==> config.mk <==
export PLATFORM = asap7
export DESIGN_NAME = skinny_iter_core
export DESIGN_NICKNAME = d
export VERILOG_FILES = /design/src/rtl/skinny_iter_core.sv
export SDC_FILE = /design/constraint.sdc
export NUM_CORES = 2
export LEC_CHECK = 0
export BUFFER_PORTS_ARGS = -buffer_cell BUFx2_ASAP7_75t_R
export CORE_MARGIN = 0.75
export CORE_UTILIZATION = 60
export CORNER = BC
export DETAILED_ROUTE_END_ITERATION = 8
export PLACE_DENSITY = 0.88
export SLEW_MARGIN = 20
export SYNTH_ARGS = -nofsm -noshare
export SYNTH_HDL_FRONTEND = slang
export SYNTH_SLANG_ARGS = --single-unit
==> constraint.sdc <==
# times in ps, capacitances in fF
create_clock -name clk -period 630 [get_ports clk]
set_input_delay 94.5 -clock clk [delete_from_list [all_inputs] [get_ports clk]]
set_output_delay 94.5 -clock clk [all_outputs]
set_load 3 [all_outputs]
==> src/rtl/skinny_iter_core.sv <==
// Iterative SKINNY-128-384 encryption core: NUMRND rounds per clock, self-generated
// round constants, valid/ready load and result handshakes.
module skinny_iter_core #(
  parameter int unsigned NUMRND  = 2,
  parameter int unsigned TOTRND  = 40,
  parameter int unsigned FULLCNT = 1
) (
  input  logic                      clk,
  input  logic                      rst_n,
  input  logic                      in_valid,
  output logic                      in_ready,
  input  logic [127:0]              pt,
  input  logic [64+64*FULLCNT-1:0]  cnt,
  input  logic [127:0]              tweak,
  input  logic [127:0]              key,
  output logic                      out_valid,
  input  logic                      out_ready,
  output logic [127:0]              ct,
  output logic                      busy
);

  localparam int unsigned CW = 64 + 64 * FULLCNT;
  localparam int unsigned RW = $clog2(TOTRND + 1);

  // Cell 0 sits in the most significant byte, matching the row-major port layout.
  typedef logic [0:15][7:0] cells_t;

  typedef enum logic [1:0] {
    IDLE,
    RUN,
    DONE
  } state_t;

  state_t        state_q, state_d;
  cells_t        st_q, tk1_q, tk2_q, tk3_q, ct_q;
  logic [5:0]    rc_q;
  logic [RW-1:0] rcnt_q;

  cells_t        st_n, tk1_n, tk2_n, tk3_n;
  logic [5:0]    rc_n;
  logic [127:0]  tk1_load;
  logic          load, step, last;

  function automatic logic [7:0] sbox(input logic [7:0] x);
    logic [7:0] y;
    y = x;
    for (int unsigned i = 0; i < 3; i++) begin
      y[4] = y[4] ^ ~(y[7] | y[6]);
      y[0] = y[0] ^ ~(y[3] | y[2]);
      y    = {y[2], y[1], y[7], y[6], y[4], y[0], y[3], y[5]};
    end
    y[4] = y[4] ^ ~(y[7] | y[6]);
    y[0] = y[0] ^ ~(y[3] | y[2]);
    return {y[7:3], y[1], y[2], y[0]};
  endfunction

  function automatic cells_t tk_perm(input cells_t t);
    return {t[9], t[15], t[8], t[13], t[10], t[14], t[12], t[11],
            t[0], t[1],  t[2], t[3],  t[4],  t[5],  t[6],  t[7]};
  endfunction

  function automatic cells_t tk2_lfsr(input cells_t t);
    cells_t o;
    o = t;
    for (int unsigned i = 0; i < 8; i++) o[i] = {t[i][6:0], t[i][7] ^ t[i][5]};
    return o;
  endfunction

  function automatic cells_t tk3_lfsr(input cells_t t);
    cells_t o;
    o = t;
    for (int unsigned i = 0; i < 8; i++) o[i] = {t[i][0] ^ t[i][6], t[i][7:1]};
    return o;
  endfunction

  function automatic cells_t skinny_round(input cells_t s, input cells_t rtk,
                                          input logic [5:0] rc);
    cells_t a, b, o;
    for (int unsigned i = 0; i < 16; i++) a[i] = sbox(s[i]);
    a[0] = a[0] ^ {4'h0, rc[3:0]};
    a[4] = a[4] ^ {6'h00, rc[5:4]};
    a[8] = a[8] ^ 8'h02;
    for (int unsigned i = 0; i < 8; i++) a[i] = a[i] ^ rtk[i];
    for (int unsigned r = 0; r < 4; r++) begin
      for (int unsigned c = 0; c < 4; c++) begin
        b[4*r + c] = a[4*r + ((c + 4 - r) % 4)];
      end
    end
    for (int unsigned c = 0; c < 4; c++) begin
      o[c + 4]  = b[c];
      o[c + 8]  = b[c + 4] ^ b[c + 8];
      o[c + 12] = b[c] ^ b[c + 8];
      o[c]      = b[c + 12] ^ o[c + 12];
    end
    return o;
  endfunction

  // A 64-bit counter occupies the upper half of TK1; the lower half stays zero.
  assign tk1_load = 128'(cnt) << (128 - CW);

  always_comb begin
    st_n  = st_q;
    tk1_n = tk1_q;
    tk2_n = tk2_q;
    tk3_n = tk3_q;
    rc_n  = rc_q;
    for (int unsigned i = 0; i < NUMRND; i++) begin
      rc_n  = {rc_n[4:0], rc_n[5] ^ rc_n[4] ^ 1'b1};
      st_n  = skinny_round(st_n, tk1_n ^ tk2_n ^ tk3_n, rc_n);
      tk1_n = tk_perm(tk1_n);
      tk2_n = tk2_lfsr(tk_perm(tk2_n));
      tk3_n = tk3_lfsr(tk_perm(tk3_n));
    end
  end

  assign last = (32'(rcnt_q) + NUMRND) == TOTRND;

  always_ff @(posedge clk or negedge rst_n) begin
    if (!rst_n) state_q <= IDLE;
    else        state_q <= state_d;
  end

  always_comb begin
    state_d = state_q;
    load    = 1'b0;
    step    = 1'b0;
    unique case (state_q)
      IDLE: begin
        if (in_valid) begin
          load    = 1'b1;
          state_d = RUN;
        end
      end
      RUN: begin
        step = 1'b1;
        if (last) state_d = DONE;
      end
      DONE: begin
        if (out_ready) begin
          if (in_valid) begin
            load    = 1'b1;
            state_d = RUN;
          end else begin
            state_d = IDLE;
          end
        end
      end
      default: state_d = IDLE;
    endcase
  end

  always_ff @(posedge clk or negedge rst_n) begin
    if (!rst_n) begin
      st_q   <= '0;
      tk1_q  <= '0;
      tk2_q  <= '0;
      tk3_q  <= '0;
      rc_q   <= '0;
      rcnt_q <= '0;
      ct_q   <= '0;
    end else if (load) begin
      st_q   <= pt;
      tk1_q  <= tk1_load;
      tk2_q  <= tweak;
      tk3_q  <= key;
      rc_q   <= '0;
      rcnt_q <= '0;
    end else if (step) begin
      st_q   <= st_n;
      tk1_q  <= tk1_n;
      tk2_q  <= tk2_n;
      tk3_q  <= tk3_n;
      rc_q   <= rc_n;
      rcnt_q <= rcnt_q + RW'(NUMRND);
      if (last) ct_q <= st_n;
    end
  end

  assign in_ready  = (state_q == IDLE) || ((state_q == DONE) && out_ready);
  assign out_valid = (state_q == DONE);
  assign busy      = (state_q == RUN);
  assign ct        = ct_q;

endmodule

==> asap7_excerpts/config.mk <==
# Excerpt of asap7/config.mk
# The design's config.mk overrides what is set with ?=.
export DONT_USE_CELLS          = *x1p*_ASAP7* *xp*_ASAP7*
export DONT_USE_CELLS          += SDF* ICG*
export IO_PLACER_H             ?= M4
export IO_PLACER_V             ?= M5
export PLACE_DENSITY ?= 0.60
export MIN_ROUTING_LAYER       ?= M2
export MIN_CLK_ROUTING_LAYER   ?= M4
export MAX_ROUTING_LAYER       ?= M7
==> asap7_excerpts/tech.lef <==
# Excerpt of asap7/lef/asap7_tech_1x_201209.lef
LAYER M1
  TYPE ROUTING ;
  DIRECTION VERTICAL ;
  PITCH 0.036 ;
  WIDTH 0.018 ;
END M1
LAYER M2
  TYPE ROUTING ;
  DIRECTION HORIZONTAL ;
  WIDTH 0.018 ;
  PITCH 0.045 0.036 ;
END M2
LAYER M3
  TYPE ROUTING ;
  DIRECTION VERTICAL ;
  PITCH 0.036 ;
  WIDTH 0.018 ;
END M3
LAYER M4
  TYPE ROUTING ;
  DIRECTION HORIZONTAL ;
  PITCH 0.048 ;
  WIDTH 0.024 ;
END M4
LAYER M5
  TYPE ROUTING ;
  DIRECTION VERTICAL ;
  PITCH 0.048 ;
  WIDTH 0.024 ;
END M5
LAYER M6
  TYPE ROUTING ;
  DIRECTION HORIZONTAL ;
  PITCH 0.064 ;
  WIDTH 0.032 ;
END M6
LAYER M7
  TYPE ROUTING ;
  DIRECTION VERTICAL ;
  PITCH 0.064 ;
  WIDTH 0.032 ;
  TYPE ROUTING ;
  DIRECTION VERTICAL ;
END M7
# Excerpt of asap7/lef/asap7sc7p5t_28_R_1x_220121a.lef
SITE asap7sc7p5t
  CLASS CORE ;
  SIZE 0.054 BY 0.270 ;
END asap7sc7p5t
==> asap7_excerpts/setRC.tcl <==
# Excerpt of asap7/setRC.tcl
# kohm/um and fF/um, for estimates until the routed wires are extracted.
set_layer_rc -layer M2 -resistance 4.62311E-02 -capacitance 1.84542E-01
set_layer_rc -layer M3 -resistance 3.63251E-02 -capacitance 1.53955E-01
set_layer_rc -layer M4 -resistance 2.03083E-02 -capacitance 1.89434E-01
set_layer_rc -layer M5 -resistance 1.93005E-02 -capacitance 1.71593E-01
set_layer_rc -layer M6 -resistance 1.18619E-02 -capacitance 1.76146E-01
set_layer_rc -layer M7 -resistance 1.25311E-02 -capacitance 1.47030E-01
set_wire_rc -signal -resistance 3.23151E-02 -capacitance 1.73323E-01
set_wire_rc -clock -resistance 5.13971E-02 -capacitance 1.44549E-01
==> asap7_excerpts/cells.lib <==
/* Excerpt of the cell library that the flow read, with its values unchanged. It holds, for a
   selection of cell families, the type with the most total area after synthesis. Some cells of the
   worst setup path after layout are included. Delay tables are given for some arcs of that path,
   cut to the rows and columns near its slews and loads. Of an arc's conditions, only those that set
   its delay on the path are kept. The other tables are samples, cut to their first index points.
   Units and nominal conditions, the same in each file, are given once. Other cells, attributes and
   tables are omitted. */
/* asap7/lib/NLDM/asap7sc7p5t_AO_RVT_FF_nldm_211120.lib.gz */
library (asap7sc7p5t_AO_RVT_FF_nldm_211120) {
  delay_model : table_lookup;
  capacitive_load_unit (1,ff);
  leakage_power_unit : "1pW";
  time_unit : "1ps";
  voltage_unit : "1V";
  nom_temperature : 0;
  nom_voltage : 0.77;
  operating_conditions (PVT_0P77V_0C) {
    process : 1;
    temperature : 0;
    voltage : 0.77;
  }
  lu_table_template (delay_template_7x7_x1) {
    variable_1 : input_net_transition;
    variable_2 : total_output_net_capacitance;
  }
  cell (AO211x2_ASAP7_75t_R) {
    area : 0.23328;
    pin (Y) {
      direction : output;
      function : "(A1 * A2) + (B) + (C)";
      timing () {
        related_pin : "A1";
        timing_sense : positive_unate;
        timing_type : combinational;
        cell_rise (delay_template_7x7_x1) {
          index_1 ("20, 40");
          index_2 ("1.44, 2.88, 5.76, 11.52");
          values ( \
            "24.9326, 27.627, 32.1979, 40.3299", \
            "30.0757, 32.8025, 37.4103, 45.5674" \
          );
        }
      }
    }
    pin (A1) {
      direction : input;
      capacitance : 0.99904;
    }
    pin (A2) {
      direction : input;
      capacitance : 0.946684;
    }
    pin (B) {
      direction : input;
      capacitance : 0.903784;
    }
    pin (C) {
      direction : input;
      capacitance : 0.944065;
    }
  }
  cell (AO221x1_ASAP7_75t_R) {
    area : 0.1458;
    pin (Y) {
      direction : output;
      function : "(A1 * A2) + (B1 * B2) + (C)";
      timing () {
        related_pin : "B2";
        timing_sense : positive_unate;
        timing_type : combinational;
        when : "(A1 * !A2 * B1 * !C)";
        cell_fall (delay_template_7x7_x1) {
          index_1 ("10, 20, 40");
          index_2 ("2.88, 5.76");
          values ( \
            "27.6375, 35.0425", \
            "30.5529, 37.9616", \
            "35.5188, 42.9569" \
          );
        }
      }
    }
    pin (A1) {
      direction : input;
      capacitance : 0.524398;
    }
    pin (A2) {
      direction : input;
      capacitance : 0.490212;
    }
    pin (B1) {
      direction : input;
      capacitance : 0.570435;
    }
    pin (B2) {
      direction : input;
      capacitance : 0.537586;
    }
    pin (C) {
      direction : input;
      capacitance : 0.534412;
    }
  }
}
/* asap7/lib/NLDM/asap7sc7p5t_OA_RVT_FF_nldm_211120.lib.gz */
library (asap7sc7p5t_OA_RVT_FF_nldm_211120) {
  lu_table_template (delay_template_7x7_x1) {
    variable_1 : input_net_transition;
    variable_2 : total_output_net_capacitance;
  }
  cell (OA211x2_ASAP7_75t_R) {
    area : 0.11664;
    leakage_power () {
      value : 109.87;
    }
    pin (Y) {
      direction : output;
      function : "(A1 * B * C) + (A2 * B * C)";
      timing () {
        related_pin : "B";
        timing_sense : positive_unate;
        timing_type : combinational;
        when : "(A1 * A2 * C)";
        cell_fall (delay_template_7x7_x1) {
          index_1 ("20, 40");
          index_2 ("1.44, 2.88");
          values ( \
            "30.2822, 33.1619", \
            "37.2423, 40.0897" \
          );
        }
      }
    }
    pin (A1) {
      direction : input;
      capacitance : 0.541166;
    }
    pin (A2) {
      direction : input;
      capacitance : 0.570419;
    }
    pin (B) {
      direction : input;
      capacitance : 0.437017;
    }
    pin (C) {
      direction : input;
      capacitance : 0.447261;
    }
  }
}
/* asap7/lib/NLDM/asap7sc7p5t_SIMPLE_RVT_FF_nldm_211120.lib.gz */
library (asap7sc7p5t_SIMPLE_RVT_FF_nldm_250407) {
  lu_table_template (delay_template_7x7) {
    variable_1 : input_net_transition;
    variable_2 : total_output_net_capacitance;
  }
  power_lut_template (power_template_7x7) {
    variable_1 : input_transition_time;
    variable_2 : total_output_net_capacitance;
  }
  cell (NAND2x2_ASAP7_75t_R) {
    area : 0.1458;
    pin (Y) {
      direction : output;
      function : "(!A) + (!B)";
      timing () {
        related_pin : "B";
        timing_sense : negative_unate;
        timing_type : combinational;
        cell_fall (delay_template_7x7) {
          index_1 ("5, 10, 20");
          index_2 ("2.88, 5.76");
          values ( \
            "6.74077, 9.7204", \
            "8.18775, 11.2237", \
            "10.1078, 13.9841" \
          );
        }
      }
    }
    pin (A) {
      direction : input;
      capacitance : 2.09909;
    }
    pin (B) {
      direction : input;
      capacitance : 2.22176;
    }
  }
  cell (OR5x1_ASAP7_75t_R) {
    area : 0.11664;
    pin (Y) {
      direction : output;
      function : "(A) + (B) + (C) + (D) + (E)";
      timing () {
        related_pin : "D";
        timing_sense : positive_unate;
        timing_type : combinational;
        cell_fall (delay_template_7x7) {
          index_1 ("5, 10");
          index_2 ("1.44, 2.88, 5.76");
          values ( \
            "34.1902, 39.3472, 47.8413", \
            "35.1254, 40.2692, 48.7728" \
          );
        }
      }
    }
    pin (A) {
      direction : input;
      capacitance : 0.56734;
    }
    pin (B) {
      direction : input;
      capacitance : 0.522478;
    }
    pin (C) {
      direction : input;
      capacitance : 0.520474;
    }
    pin (D) {
      direction : input;
      capacitance : 0.52088;
    }
    pin (E) {
      direction : input;
      capacitance : 0.561649;
    }
  }
  cell (XNOR2x1_ASAP7_75t_R) {
    area : 0.17496;
    pin (Y) {
      direction : output;
      function : "(A * B) + (!A * !B)";
      timing () {
        related_pin : "A";
        timing_sense : positive_unate;
        timing_type : combinational;
        when : "B";
        cell_rise (delay_template_7x7) {
          index_1 ("20, 40");
          index_2 ("0.72, 1.44, 2.88, 5.76");
          values ( \
            "18.3108, 19.7479, 22.2074, 26.4776", \
            "22.0157, 23.4673, 25.9802, 30.3167" \
          );
        }
      }
      timing () {
        related_pin : "A";
        timing_sense : non_unate;
        timing_type : combinational;
        cell_rise (delay_template_7x7) {
          index_1 ("10, 20, 40");
          index_2 ("1.44, 2.88, 5.76");
          values ( \
            "10.9251, 14.7285, 22.164", \
            "13.867, 17.9311, 25.3435", \
            "17.9866, 23.2001, 31.7928" \
          );
        }
      }
    }
    pin (A) {
      direction : input;
      capacitance : 1.68122;
    }
    pin (B) {
      direction : input;
      capacitance : 1.69924;
    }
  }
  cell (XNOR2x2_ASAP7_75t_R) {
    area : 0.16038;
    cell_leakage_power : 154.365;
    leakage_power () {
      value : 154.365;
    }
    pin (Y) {
      direction : output;
      function : "(A * B) + (!A * !B)";
      internal_power () {
        related_pin : "B";
        rise_power (power_template_7x7) {
          index_1 ("5, 10, 20");
          index_2 ("1.44, 2.88, 5.76");
          values ( \
            "1.28126, 1.30148, 1.31864", \
            "1.26902, 1.28803, 1.30624", \
            "1.2616, 1.28099, 1.29937" \
          );
        }
      }
    }
    pin (A) {
      direction : input;
      capacitance : 1.08224;
    }
    pin (B) {
      direction : input;
      capacitance : 1.01434;
    }
  }
}
/* asap7/lib/NLDM/asap7sc7p5t_SEQ_RVT_FF_nldm_220123.lib */
library (asap7sc7p5t_SEQ_RVT_FF_nldm_220123) {
  lu_table_template (delay_template_7x7) {
    variable_1 : input_net_transition;
    variable_2 : total_output_net_capacitance;
  }
  power_lut_template (passive_power_template_7x1) {
    variable_1 : input_transition_time;
  }
  cell (DFFASRHQNx1_ASAP7_75t_R) {
    area : 0.37908;
    leakage_power () {
      value : 190.671;
    }
    pin (QN) {
      direction : output;
      function : "IQN";
      timing () {
        related_pin : "CLK";
        timing_sense : non_unate;
        timing_type : rising_edge;
        cell_fall (delay_template_7x7) {
          index_1 ("10, 20, 40");
          index_2 ("5.76, 11.52");
          values ( \
            "57.9249, 73.4601", \
            "60.73, 76.2625", \
            "64.8754, 80.4174" \
          );
        }
      }
    }
    pin (CLK) {
      direction : input;
      capacitance : 0.503152;
      internal_power () {
        when : "(!D * !RESETN * !SETN * !QN)";
        rise_power (passive_power_template_7x1) {
          index_1 ("5, 10, 20");
          values ( \
            "0.3345, 0.32966, 0.324972" \
          );
        }
      }
    }
    pin (D) {
      direction : input;
      capacitance : 0.623429;
    }
    pin (RESETN) {
      direction : input;
      capacitance : 0.802909;
    }
    pin (SETN) {
      direction : input;
      capacitance : 1.16446;
    }
    ff (IQN,IQNN) {
      clear : "!SETN";
      clocked_on : "CLK";
      next_state : "!D";
      preset : "!RESETN";
    }
  }
}
* Use of the excerpt's cells after synthesis
** Cells by type
- DFFASRHQNx1 :: number 653, total area 247.539 um^2
- XNOR2x2 :: number 627, total area 100.558 um^2
- OA211x2 :: number 482, total area 56.220 um^2
- AO221x1 :: number 53, total area 7.727 um^2
- AO211x2 :: number 32, total area 7.465 um^2
- XNOR2x1 :: number 13, total area 2.274 um^2
- OR5x1 :: number 14, total area 1.633 um^2
- NAND2x2 :: number 3, total area 0.437 um^2
- types not in the excerpt (41) :: number 2934, total area 288.713 um^2
- all cells :: number 4811, total area 712.568 um^2

* Worst setup path after layout, arc by arc
With extracted wires. A load is pins plus wire; the timer also models wire resistance, so a delay can differ from the table's value at that load.
** Launch
- Kind :: reg-to-reg
- Clock arrival at the launching flip-flop :: 80.2 ps
** Arcs
- DFFASRHQNx1 :: timing arc CLK to QN, transitions rise to fall, input wire delay 0.0 ps, input transition 19.1 ps, load capacitance 10.75 fF, arc delay 72.8 ps
- NAND2x1 :: timing arc A to Y, transitions fall to rise, input wire delay 1.8 ps, input transition 68.5 ps, load capacitance 2.29 fF, arc delay 28.4 ps
- XOR2x2 :: timing arc B to Y, transitions rise to fall, input wire delay 0.2 ps, input transition 31.6 ps, load capacitance 3.43 fF, arc delay 27.9 ps
- OR4x1 :: timing arc C to Y, transitions fall to fall, input wire delay 0.1 ps, input transition 14.7 ps, load capacitance 2.93 fF, arc delay 34.3 ps
- AO221x1 :: timing arc B2 to Y, transitions fall to fall, input wire delay 0.2 ps, input transition 22.1 ps, load capacitance 4.31 fF, arc delay 34.4 ps
- NAND3x1 :: timing arc C to Y, transitions fall to rise, input wire delay 0.5 ps, input transition 27.8 ps, load capacitance 3.30 fF, arc delay 25.6 ps
- AO211x2 :: timing arc A1 to Y, transitions rise to rise, input wire delay 0.5 ps, input transition 36.8 ps, load capacitance 3.49 fF, arc delay 32.8 ps
- NAND2x2 :: timing arc B to Y, transitions rise to fall, input wire delay 0.3 ps, input transition 16.1 ps, load capacitance 5.05 fF, arc delay 11.7 ps
- XNOR2x2 :: timing arc A to Y, transitions fall to fall, input wire delay 0.7 ps, input transition 17.0 ps, load capacitance 6.64 fF, arc delay 29.6 ps
- AO21x1 :: timing arc A2 to Y, transitions fall to fall, input wire delay 0.7 ps, input transition 22.3 ps, load capacitance 6.74 fF, arc delay 32.8 ps
- OA211x2 :: timing arc B to Y, transitions fall to fall, input wire delay 0.7 ps, input transition 37.9 ps, load capacitance 0.71 fF, arc delay 35.1 ps
- OR5x1 :: timing arc D to Y, transitions fall to fall, input wire delay 0.1 ps, input transition 9.5 ps, load capacitance 4.25 fF, arc delay 44.0 ps
- XNOR2x1 :: timing arc A to Y, transitions fall to rise, input wire delay 0.2 ps, input transition 30.7 ps, load capacitance 3.24 fF, arc delay 21.7 ps
- XNOR2x1 :: timing arc A to Y, transitions rise to rise, input wire delay 0.2 ps, input transition 33.0 ps, load capacitance 1.62 fF, arc delay 22.5 ps
- OA21x2 :: timing arc A2 to Y, transitions rise to rise, input wire delay 0.1 ps, input transition 20.7 ps, load capacitance 0.71 fF, arc delay 18.2 ps
** End of the path
- Arrival :: 558.4 ps
- Data required time :: 691.5 ps
- Path slack :: 133.1 ps

==> impl_metrics.env <==
export IMPL_yosys_register_bits=653
export IMPL_setup_worst_path_end_class="flop"
export IMPL_finalSetupViolCount=0
export IMPL_dr_pass1_iters=4
export IMPL_final_area_um2=798
export IMPL_finalNetCount=6433
export IMPL_gp_congestion=0.713
export IMPL_status="finished with violations"
export IMPL_grt_max_degree=144
export IMPL_multiInputGateArea_um2=431
export IMPL_root_buffer="BUFx8"
export IMPL_wirelength_um=23100
export IMPL_clock_latency_ps=82
export IMPL_cp_arrival_ps=558
export IMPL_synthCells=4811
export IMPL_avgViaCountPerCell=9.02
export IMPL_yosys_cell_count_top_type="DFFASRHQNx1"
export IMPL_fin_cells=6259
export IMPL_wire_per_inst_um=3.70
export IMPL_cts_hold_buffers=0
export IMPL_failed_checks="max-slew violations"
export IMPL_finalClockSkew_ps=10.3
export IMPL_synth_warnings=1
export IMPL_max_cap_violations=0
export IMPL_clock_fmax_mhz=2010
export IMPL_place_inst=6191
export IMPL_clk_pin_slew_ps=19
export IMPL_overflow=0
export IMPL_first_global_vias=47200
export IMPL_cts_tree="built"
export IMPL_finalMaxSlewViolations=43
export IMPL_slew_limit_headroom_pct=-7.77
export IMPL_finalCritPeriodShare_pct=78.9
export IMPL_initial_core_util_pct=60.3
export IMPL_die_w_um=36.0
export IMPL_nFillCells=5611
export IMPL_grt_usage_pct=20.6
export IMPL_port_buffers=646
export IMPL_die_y_um=36.0
export IMPL_cp_start_kind="flop"
export IMPL_numClockSinks=653
export IMPL_synth_area_leaders="DFFASRHQNx1 35%, XNOR2x2 14%, OA211x2 7.9%, NAND2x1 6.9%, AOI21x1 6.7%"
export IMPL_cp_max_fo=10
export IMPL_dp_hpwl_um=18700
export IMPL_ys_flop_type="DFFASRHQNx1"
export IMPL_register_area_um2=248
export IMPL_rsz0062_at_grt="false"
export IMPL_syn_area_per_cell_um2=0.148
export IMPL_num_vias=56500
export IMPL_synthTopCellsByCount="653 x DFFASRHQNx1, 627 x XNOR2x2, 561 x NAND2x1, 482 x OA211x2, 411 x AOI21x1"
export IMPL_postRouteAntennaNets=0
export IMPL_worstPathRequired_ps=691
export IMPL_htreeDepth=2
export IMPL_row_count=127
export IMPL_setup_tns_ps=0
export IMPL_dieArea_mm2=0.00129
export IMPL_synth_cell_types=49
export IMPL_placed_area_um2=782
export IMPL_core_area_mm2=0.00118
export IMPL_n_antenna_cell=0
export IMPL_synth_area_leader_cell="DFFASRHQNx1"
export IMPL_synth_area_um2=713
export IMPL_grt_pass1_wl_um=31600
export IMPL_post_cts_setup_buffers=0
export IMPL_area_delta_synth_final_pct=12.1
export IMPL_min_path_type="in -> async"
export IMPL_drtIter0Drc=2150
export IMPL_drc=0
export IMPL_drive_gt1_share_pct=43.0
export IMPL_synth_top_cell_area_share_pct=34.7
export IMPL_clk_path_buf_depth=3
export IMPL_period_minus_slack_ps=497
export IMPL_synth_seq_area_share_pct=34.7
export IMPL_async_flop_share_pct=100
export IMPL_worst_slew_pin_slew_ps=345
export IMPL_report_final_hold_viol_count=0
export IMPL_io_pins=647
export IMPL_critical_path_class="reg -> reg"
export IMPL_postCtsResizedCells=0
export IMPL_cts_buffers=36
[stage by stage]
step	setup WS (ps)	hold WS [ps]	utilization, %
6_report	133	12.3	67.6
5_1_grt	125	9.46	67.6
4_1_cts	143	19.8	67.4
3_5_place_dp	150	40.9	66.2
3_3_place_gp	155	40.5	66.2
2_1_floorplan	186	39.3	-
[final timing paths]
path | from | endpoint | slack [ps] | cells after the start
worst max register to register | st_q[50] | ct[96] | 133 | 14
worst min-delay path | rst_n | ct[86] | 12 | 1
max in group asynchronous | rst_n | tk1_n[51] | 413 | 3
worst max-delay path | st_q[50] | ct[96] | 133 | 14
min in group clk | pt[22] | st_q[22] | 25 | 2
worst min register to register | tk2_q[7] | tk2_q[7] | 41 | 1
[per-layer routing]
metal,wire [um],up-vias,global-route usage (%)
M7,0,-,0
M6,55,0,0.110
M5,1560,60,8.38
M4,5300,1018,12.6
M3,10400,7081,38.2
M2,5860,30100,43.4
M1,-,18300,-
[critical path, cell delays in order, from the launching register on]
cell,delay [ps]
DFFASRHQNx1,73
NAND2x1,28
XOR2x2,28
OR4x1,34
AO221x1,34
NAND3x1,26
AO211x2,33
NAND2x2,12
XNOR2x2,30
AO21x1,33
OA211x2,35
OR5x1,44
XNOR2x1,22
XNOR2x1,22
OA21x2,18
[final cells by class]
type / count / share of cell area, %
tie cells: 653 / 3.58
multi-input cells: 3592 / 54.0
inverters: 278 / 1.53
well taps: 318 / 1.16
flip-flops and latches: 653 / 31.0
clock inverters: 12 / 0.234
repair buffers: 703 / 6.91
clock buffers: 50 / 1.61
[flip-flops by register name (all words and copies together), names as in the netlist]
name / count
ct: 128
st_q: 128
tk1_n: 128
tk2_n: 112
tk3_n: 112
tk2_q: 16
tk3_q: 16
rc_q: 6
rcnt_q: 5
state_q: 2
[logic make-up (layout without fill, tap and decap cells)]
family | count (synthesis) | count (layout) | synth area share (%)
AO/OA/AOI/OAI | 1543 | 1543 | 25.4
XOR/XNOR | 846 | 846 | 19.1
buffers and inverters | 565 | 1043 | 4.80
flip-flops | 653 | 653 | 34.7
other | 1 | 653 | 0.00614
AND/OR/NAND/NOR | 1203 | 1203 | 16.0
[cell usage in the layout (no fill, tap or decap), types with 13 or more instances in the layout]
cell,Yosys,layout
BUFx2,263,652
XOR2x2,206,206
NOR2x1,64,64
OR3x1,95,94
BUFx6f,8,27
AO221x1,53,53
XNOR2x2,627,627
NOR3x1,26,26
NAND3x1,47,47
TIEHIx1,1,653
AOI211x1,33,33
AND5x1,15,15
OR4x1,52,52
OA211x2,482,482
NAND2x1,561,559
AND4x1,53,52
AO21x1,229,228
INVx1,278,277
OAI21x1,43,43
BUFx3,11,24
OA21x2,200,200
AND2x2,159,158
BUFx16f,0,37
OR5x1,14,14
DFFASRHQNx1,653,653
AO211x2,32,32
XNOR2x1,13,13
OR2x2,29,29
AOI21x1,411,411
AND3x1,74,74
OA31x2,15,15
Power is not shown: default switching activity piles up to over one toggle a cycle in this logic, so the estimate is an artifact.
